--- config.mk ---
export PLATFORM = asap7
export DESIGN_NAME = ov5640_sccb_slave
export DESIGN_NICKNAME = d
export VERILOG_FILES = /design/src/rtl/ov5640_pkg.sv /design/src/rtl/sccb_in_filt.sv /design/src/rtl/ov5640_sccb_slave.sv
export SDC_FILE = /design/constraint.sdc
export NUM_CORES = 2
export LEC_CHECK = 0
export ABC_AREA = 1
export BUFFER_PORTS_ARGS = -buffer_cell BUFx2_ASAP7_75t_R
export CORE_AREA = 1 1 64.4 64.6
export CORNER = BC
export CTS_CLUSTER_DIAMETER = 15
export DETAILED_ROUTE_END_ITERATION = 8
export DIE_AREA = 0 0 65.4 65.6
export MAX_ROUTING_LAYER = M5
export PLACE_DENSITY = 0.6
export SETUP_SLACK_MARGIN = 5.0
export SYNTH_ARGS = -nofsm -noshare
export SYNTH_HDL_FRONTEND = slang
export SYNTH_SLANG_ARGS = --single-unit
export TNS_END_PERCENT = 50
--- constraint.sdc ---
# times in ps, capacitances in fF
create_clock -name clk -period 520 [get_ports clk]
set_input_delay 52 -clock clk [delete_from_list [all_inputs] [get_ports clk]]
set_output_delay 52 -clock clk [all_outputs]
set_load 2 [all_outputs]
--- src/rtl/ov5640_pkg.sv ---
// ----------------------------------------------------------------------------
// ov5640_pkg
// Shared definitions for the OV5640 SCCB register-file slave: the protocol
// state enum, the default device address and the chip-ID addresses/values
// that are answered when OV5640_SLV_CHIPID_EN is defined.
// ----------------------------------------------------------------------------
package ov5640_pkg;

    typedef enum logic [3:0] {
        IDLE,
        DEV,
        DEV_ACK,
        RH,
        RH_ACK,
        RL,
        RL_ACK,
        WR,
        WR_ACK,
        RD,
        RD_ACK
    } sccb_state_e;

    localparam logic [6:0]  OV5640_DEV_ADDR      = 7'h3C;

    localparam logic [15:0] OV5640_CHIPID_H_ADDR = 16'h300A;
    localparam logic [15:0] OV5640_CHIPID_L_ADDR = 16'h300B;
    localparam logic [7:0]  OV5640_CHIPID_H_VAL  = 8'h56;
    localparam logic [7:0]  OV5640_CHIPID_L_VAL  = 8'h40;

endpackage

--- src/rtl/sccb_in_filt.sv ---
// ----------------------------------------------------------------------------
// sccb_in_filt
// Brings one asynchronous SCCB line into the clk domain through a 2-FF
// synchronizer, then only lets a new level through once it has been seen
// for FILT_LEN consecutive clk cycles, so short glitches never reach the
// protocol logic.
//
// Ports:
//   clk   in   system clock
//   rst   in   synchronous active-high reset; all stages load 1 (idle bus)
//   din   in   raw asynchronous line
//   dout  out  synchronized, filtered line
// ----------------------------------------------------------------------------
module sccb_in_filt #(
    parameter int FILT_LEN = 4
) (
    input  logic clk,
    input  logic rst,
    input  logic din,
    output logic dout
);

    localparam int CW = (FILT_LEN > 1) ? $clog2(FILT_LEN) : 1;

    logic          sync1_q, sync1_d;
    logic          sync2_q, sync2_d;
    logic          out_q,   out_d;
    logic [CW-1:0] cnt_q,   cnt_d;

    // NOTE: every variable gets a default before any branch so no path leaves
    // it unassigned; otherwise synthesis would infer a latch.
    always_comb begin
        sync1_d = din;
        sync2_d = sync1_q;
        out_d   = out_q;
        cnt_d   = '0;
        // cnt counts cycles the synchronized level has disagreed with the
        // output; the output follows on the FILT_LEN-th such cycle.
        if (sync2_q != out_q) begin
            if (cnt_q == CW'(FILT_LEN - 1)) begin
                out_d = sync2_q;
            end else begin
                cnt_d = cnt_q + 1'b1;
            end
        end
    end

    // NOTE: state registers use non-blocking assignment so every flop samples
    // the pre-edge values regardless of statement order.
    always_ff @(posedge clk) begin
        if (rst) begin
            sync1_q <= 1'b1;
            sync2_q <= 1'b1;
            out_q   <= 1'b1;
            cnt_q   <= '0;
        end else begin
            sync1_q <= sync1_d;
            sync2_q <= sync2_d;
            out_q   <= out_d;
            cnt_q   <= cnt_d;
        end
    end

    assign dout = out_q;

endmodule

--- src/rtl/ov5640_sccb_slave.sv ---
// ----------------------------------------------------------------------------
// ov5640_sccb_slave
// SCCB (I2C-style) slave emulating the OV5640 register interface: 16-bit
// register address (high byte, low byte) followed by sequential data writes,
// or sequential reads from the current address pointer. Storage is a
// 2^AW-byte register file indexed by the low AW pointer bits.
//
// Build option: OV5640_SLV_CHIPID_EN -- when defined, 0x300A/0x300B read
// back the fixed chip ID and writes to them are ACKed but discarded.
//
// Ports:
//   clk       in   system clock (sole clock)
//   rst       in   synchronous active-high reset
//   scl_i     in   SCCB clock from the master (asynchronous)
//   sda_i     in   SCCB data line (asynchronous)
//   sda_o     out  value driven onto SDA when enabled; always 0
//   sda_t     out  1 releases SDA, 0 pulls it low
//   wr_valid  out  one-cycle strobe per accepted register write
//   wr_addr   out  full 16-bit register address of the write
//   wr_data   out  data byte of the write
//   busy      out  high from an addressed START until STOP
// ----------------------------------------------------------------------------
module ov5640_sccb_slave
    import ov5640_pkg::*;
#(
    parameter logic [6:0] DEV_ADDR = OV5640_DEV_ADDR,
    parameter int         AW       = 8,
    parameter int         FILT_LEN = 4
) (
    input  logic        clk,
    input  logic        rst,
    input  logic        scl_i,
    input  logic        sda_i,
    output logic        sda_o,
    output logic        sda_t,
    output logic        wr_valid,
    output logic [15:0] wr_addr,
    output logic [7:0]  wr_data,
    output logic        busy
);

    logic scl_f, sda_f;

    sccb_in_filt #(.FILT_LEN(FILT_LEN)) u_scl_filt (.clk(clk), .rst(rst), .din(scl_i), .dout(scl_f));
    sccb_in_filt #(.FILT_LEN(FILT_LEN)) u_sda_filt (.clk(clk), .rst(rst), .din(sda_i), .dout(sda_f));

    sccb_state_e state_q, state_d;
    logic [3:0]  bit_cnt_q, bit_cnt_d;
    logic [7:0]  shreg_q, shreg_d;
    logic [7:0]  rd_sh_q, rd_sh_d;
    logic [15:0] ptr_q, ptr_d;
    logic        rw_q, rw_d;
    logic        sda_t_q, sda_t_d;
    logic        busy_q, busy_d;
    logic        wr_valid_q, wr_valid_d;
    logic [15:0] wr_addr_q, wr_addr_d;
    logic [7:0]  wr_data_q, wr_data_d;
    logic        scl_p_q, scl_p_d;
    logic        sda_p_q, sda_p_d;

    logic [7:0]  mem [0:(1<<AW)-1];
    logic        mem_we;
    logic [15:0] ptr_inc;
    logic [AW-1:0] rd_idx;
    logic [7:0]  rd_byte;
    logic        chipid_wr_hit;

    logic scl_rise, scl_fall, start_det, stop_det;

    assign scl_rise  =  scl_f & ~scl_p_q;
    assign scl_fall  = ~scl_f &  scl_p_q;
    assign start_det =  scl_f &  scl_p_q &  sda_p_q & ~sda_f;
    assign stop_det  =  scl_f &  scl_p_q & ~sda_p_q &  sda_f;
    assign ptr_inc   = ptr_q + 16'd1;

`ifdef OV5640_SLV_CHIPID_EN
    assign chipid_wr_hit = (ptr_q == OV5640_CHIPID_H_ADDR) || (ptr_q == OV5640_CHIPID_L_ADDR);
`else
    assign chipid_wr_hit = 1'b0;
`endif

    // Read data source: RD_ACK fetches the byte after the current pointer,
    // every other fetch point uses the pointer itself.
    always_comb begin
        rd_idx  = (state_q == RD_ACK) ? ptr_inc[AW-1:0] : ptr_q[AW-1:0];
        rd_byte = mem[rd_idx];
`ifdef OV5640_SLV_CHIPID_EN
        if (((state_q == RD_ACK) ? ptr_inc : ptr_q) == OV5640_CHIPID_H_ADDR) begin
            rd_byte = OV5640_CHIPID_H_VAL;
        end else if (((state_q == RD_ACK) ? ptr_inc : ptr_q) == OV5640_CHIPID_L_ADDR) begin
            rd_byte = OV5640_CHIPID_L_VAL;
        end
`endif
    end

    always_comb begin
        state_d    = state_q;
        bit_cnt_d  = bit_cnt_q;
        shreg_d    = shreg_q;
        rd_sh_d    = rd_sh_q;
        ptr_d      = ptr_q;
        rw_d       = rw_q;
        sda_t_d    = sda_t_q;
        busy_d     = busy_q;
        wr_valid_d = 1'b0;
        wr_addr_d  = wr_addr_q;
        wr_data_d  = wr_data_q;
        scl_p_d    = scl_f;
        sda_p_d    = sda_f;
        mem_we     = 1'b0;

        // START/STOP abort whatever byte is in flight.
        if (start_det) begin
            state_d   = DEV;
            bit_cnt_d = '0;
            sda_t_d   = 1'b1;
        end else if (stop_det) begin
            state_d = IDLE;
            sda_t_d = 1'b1;
            busy_d  = 1'b0;
        end else begin
            case (state_q)
                DEV, RH, RL, WR: begin
                    if (scl_rise) begin
                        shreg_d   = {shreg_q[6:0], sda_f};
                        bit_cnt_d = bit_cnt_q + 4'd1;
                    end else if (scl_fall && bit_cnt_q == 4'd8) begin
                        // Byte complete: begin the ACK drive on this fall.
                        bit_cnt_d = '0;
                        sda_t_d   = 1'b0;
                        case (state_q)
                            DEV: begin
                                if (shreg_q[7:1] == DEV_ADDR) begin
                                    state_d = DEV_ACK;
                                    rw_d    = shreg_q[0];
                                    busy_d  = 1'b1;
                                end else begin
                                    state_d = IDLE;
                                    sda_t_d = 1'b1;
                                    busy_d  = 1'b0;
                                end
                            end
                            RH: begin
                                ptr_d[15:8] = shreg_q;
                                state_d     = RH_ACK;
                            end
                            RL: begin
                                ptr_d[7:0] = shreg_q;
                                state_d    = RL_ACK;
                            end
                            default: begin
                                state_d = WR_ACK;
                                ptr_d   = ptr_inc;
                                if (!chipid_wr_hit) begin
                                    mem_we     = 1'b1;
                                    wr_valid_d = 1'b1;
                                    wr_addr_d  = ptr_q;
                                    wr_data_d  = shreg_q;
                                end
                            end
                        endcase
                    end
                end
                DEV_ACK, RH_ACK, RL_ACK, WR_ACK: begin
                    if (scl_fall) begin
                        bit_cnt_d = '0;
                        sda_t_d   = 1'b1;
                        case (state_q)
                            DEV_ACK: begin
                                if (rw_q) begin
                                    state_d = RD;
                                    sda_t_d = rd_byte[7];
                                    rd_sh_d = {rd_byte[6:0], 1'b0};
                                end else begin
                                    state_d = RH;
                                end
                            end
                            RH_ACK:  state_d = RL;
                            default: state_d = WR;
                        endcase
                    end
                end
                RD: begin
                    if (scl_rise) begin
                        bit_cnt_d = bit_cnt_q + 4'd1;
                    end else if (scl_fall) begin
                        if (bit_cnt_q == 4'd8) begin
                            sda_t_d   = 1'b1;
                            bit_cnt_d = '0;
                            state_d   = RD_ACK;
                        end else begin
                            sda_t_d = rd_sh_q[7];
                            rd_sh_d = {rd_sh_q[6:0], 1'b0};
                        end
                    end
                end
                RD_ACK: begin
                    // NACK ends the read; surviving to the fall means ACK.
                    if (scl_rise && sda_f) begin
                        state_d = IDLE;
                    end else if (scl_fall) begin
                        ptr_d     = ptr_inc;
                        sda_t_d   = rd_byte[7];
                        rd_sh_d   = {rd_byte[6:0], 1'b0};
                        bit_cnt_d = '0;
                        state_d   = RD;
                    end
                end
                default: ;
            endcase
        end
    end

    always_ff @(posedge clk) begin
        if (rst) begin
            state_q    <= IDLE;
            bit_cnt_q  <= '0;
            shreg_q    <= '0;
            rd_sh_q    <= '0;
            ptr_q      <= '0;
            rw_q       <= 1'b0;
            sda_t_q    <= 1'b1;
            busy_q     <= 1'b0;
            wr_valid_q <= 1'b0;
            wr_addr_q  <= '0;
            wr_data_q  <= '0;
            scl_p_q    <= 1'b1;
            sda_p_q    <= 1'b1;
        end else begin
            state_q    <= state_d;
            bit_cnt_q  <= bit_cnt_d;
            shreg_q    <= shreg_d;
            rd_sh_q    <= rd_sh_d;
            ptr_q      <= ptr_d;
            rw_q       <= rw_d;
            sda_t_q    <= sda_t_d;
            busy_q     <= busy_d;
            wr_valid_q <= wr_valid_d;
            wr_addr_q  <= wr_addr_d;
            wr_data_q  <= wr_data_d;
            scl_p_q    <= scl_p_d;
            sda_p_q    <= sda_p_d;
        end
    end

    // NOTE: the register file has no reset; its contents survive rst and
    // leaving it out keeps it mappable onto plain RAM/flops without a clear.
    always_ff @(posedge clk) begin
        if (mem_we && !rst) begin
            mem[ptr_q[AW-1:0]] <= shreg_q;
        end
    end

    assign sda_o    = 1'b0;
    assign sda_t    = sda_t_q;
    assign wr_valid = wr_valid_q;
    assign wr_addr  = wr_addr_q;
    assign wr_data  = wr_data_q;
    assign busy     = busy_q;

endmodule

==> metrics.cfg <==
[run_status]
status=finished clean

[routing]
initialDrtViolationCount=2010
ant_nets=0
wirelength_mm=40.32
wire_per_inst_um=3.333
drt_pass1_iterations=4
via_count=104600
drc_errors=0
routed_via_density=8.644

[logic_synthesis]
synthTopCellsByArea=DFFHQNx1 41%, AO21x1 17%, NOR2x1 14%
ys_warn_count=1
ys_types=35
ys_seq_area_share_pct=40.74
yosys.area.top_type=DFFHQNx1
syn_area_sq_um=1522
synth_fp_nets=11970
postSynthAreaPerCell_sq_um=0.1273
ys_ff_latch=2127
synth_async_sr_flop_share_pct=0
ys.flop_type=DFFHQNx1
synth_top_area_share_pct=40.74
postSynthCellCount=11960

[clock_tree]
cts.path.max_buffers=4
numCtsBuffers=113
hold_buffers=15
clkSlewWorstSetupHoldPaths_ps=14
cts_tree=built
postCtsResizedCells=0
cts_htree_levels=3
postCtsSetupRepairBufs=0
cts_root_buffer=BUFx16f
clk_latency_ps=107
cts.sinks=2127

[sta]
skew_ps=13.45
relSlewSlack_pct=16.41
layout_min_cycle_time_ps=495.4
setup_ws_ps=24.65
fmax_mhz=2019
final-hold-violation-count=0
maxSlewViolCount=0
finalSetupViolCount=0
rsz0062_at_grt=no
fin_setup_tns_ps=0
worst_pin_slew_ps=267.5
fin_crit_sh_pct=95.26

[power_and_ir_drop]
p_seq_share_pct=34.4
total_power_uw=18010
max-vdd-ir-drop_mv=5.685
intPower_uw=11940
p_switching_uw=6065
power.leakage_uw=1.043
p_sw_share_pct=33.68
pwr-share-comb_pct=32.8
clkPwrFrac_pct=32.8
p_per_area_nw_per_um2=11590

[critical_path]
worst-r2r-cell-count=14
r2r_start=ptr_q[2]$_SDFFE_PP0P_
timing.rr.end=rd_sh_q[6]$_SDFFE_PP0P_
path_class=flop to flop
worstSetupEndpointType=flop
crit_required_ps=605
arrival_ps=580
startpoint_type=flop
critPathMaxFanout=38
ff2ff_setup_slack_ps=25
endpoint=rd_sh_q[6]$_SDFFE_PP0P_
cp-startpoint=ptr_q[2]$_SDFFE_PP0P_

[floorplan]
io_pins=32
die_w_um=65.40
start_util_pct=37.88
rows=235
dieArea_sq_um=4290
die_height_um=65.60
coreArea_sq_um=4019

[worst_hold_path]
hold_class=input port to flop

[global_routing]
grt_usage_pct=14.13
grt_max_degree=82
grt_first_pass_wirelength_mm=57.92
grt_pass1_vias=90490
grt.overflow.total=0

[layout]
final_nets=11300
drive_gt1_share_pct=8.948
antenna_cells=0
instances_no_fill=12100
area_growth_pct=2.075

[placed_design]
dp_hpwl_mm=25.72
placedCellCount=11880
pre_cts_ws_ps=64.08
port_buffers=30
gp_congestion=0.6518

[run]
drv_cap=0

[power by group through the flow]
stage | logic (uW) | registers (uW) | clock network, uW
global route | 6090 | 6200 | 6090
CTS | 5810 | 6210 | 5930
floorplan | 4830 | 6410 | 0
global placement | 5810 | 6430 | 0
detailed placement | 5800 | 6430 | 0
finish | 5910 | 6200 | 5900
[area by class of cell]
type,instances,area (sq um)
well taps,707,20.62
tie cells,1,0.04374
multi-input cells,8304,793.7
inverters,401,18.17
clock inverters,18,1.779
repair buffers,351,36.41
fillers,18150,2465
clock buffers,186,62.97
flip-flops and latches,2127,620.2
[stage by stage]
step	hold WS (ps)	area, sq um	util (%)
final	20.03	1554	38.66
after global routing	12.07	1554	38.66
after CTS	0.07740	1554	38.66
after detailed placement	30.88	1488	37.03
after global placement	31.19	1488	37.03
after floorplan	30.38	1522	-
[worst min-delay path by stage]
stage	slack (ps)	cells past startpoint	startpoint	to
after floorplan	30	1	u_scl_filt.sync1_q$_SDFF_PP1_	u_scl_filt.sync2_q$_SDFF_PP1_
after global placement	31	1	u_scl_filt.sync1_q$_SDFF_PP1_	u_scl_filt.sync2_q$_SDFF_PP1_
after detailed placement	31	1	u_scl_filt.sync1_q$_SDFF_PP1_	u_scl_filt.sync2_q$_SDFF_PP1_
after CTS	0.08	7	sda_i	u_sda_filt.sync1_q$_SDFF_PP1_
after global routing	12	7	sda_i	u_sda_filt.sync1_q$_SDFF_PP1_
final	20	7	sda_i	u_sda_filt.sync1_q$_SDFF_PP1_
[placed cells by master, fill, tap and decap left out, drive strengths merged]
cell,instances
AND2,130
AOI21,936
OAI21,827
AND3,332
INV,418
OR2,3
AOI221,1
CKINVDC,1
AO32,1
OA211,11
XOR2,4
NAND2,299
AND4,9
AO221,1
NAND3,3
OA22,1
BUF,537
AO21,2908
OR4,4
AOI211,82
OA21,236
OR3,1
TIELO,1
DFFHQN,2127
NOR2,2515
[state kept, by name, indices dropped and copies added (netlist names), 2 cells and up]
name              flops
state_q               4
wr_addr              16
u_scl_filt.cnt_q      2
mem                2048
bit_cnt_q             4
rd_sh_q               7
ptr_q                16
shreg_q               8
wr_data               8
u_sda_filt.cnt_q      2
[routing by layer]
metal  vias to the layer above  track usage, %  wire, um
M2                       59470           26.48     15910
M1                       38580               -         -
M3                        6124           22.17     19500
M4                         384           2.611      4060
M7                           -               -         0
M6                           0               -         0
M5                           0           1.520       838
[critical path: stages, from the launching register on]
cell and delay, ps:
DFFHQNx1 65, NOR2x1 28, NAND2x2 29, NAND2x1 22, OA21x2 49, INVx5 40
BUFx6f 45, BUFx3 26, AOI21x1 16, OAI21x1 15, NAND2x1 31, NAND2x1 11
AOI21x1 14, OAI21x1 11, AOI21x1 9
[synthesized netlist by cell type, types with 7 or more instances]
cell and number:
AND4x1 9, DFFHQNx1 2127, BUFx3 251, AO21x1 2908, NOR2x1 2471, BUFx4f 22
OA21x2 236, INVx2 7, BUFx5 26, AND3x1 332, BUFx4 25, NAND2x2 7
BUFx2 778, OAI21x1 827, INVx1 388, AND2x2 120, NOR2x2 44, NAND2x1 292
OA211x2 11, AOI21x1 936, BUFx6f 28, AND2x4 10, AOI211x1 82
[kinds of logic (layout without fill, tap and decap cells)]
kind of cell	count (synthesis)	after routing	synth area share, %
AOI/OAI and AO/OA	5004	5004	32.87
xor gates and xnor gates	4	4	0.04214
buffers and inverters	1531	956	7.144
DFF	2127	2127	40.74
other	1	1	0.002873
and+or+nand+nor	3296	3296	19.20
Power figures use the tool's default switching activity.
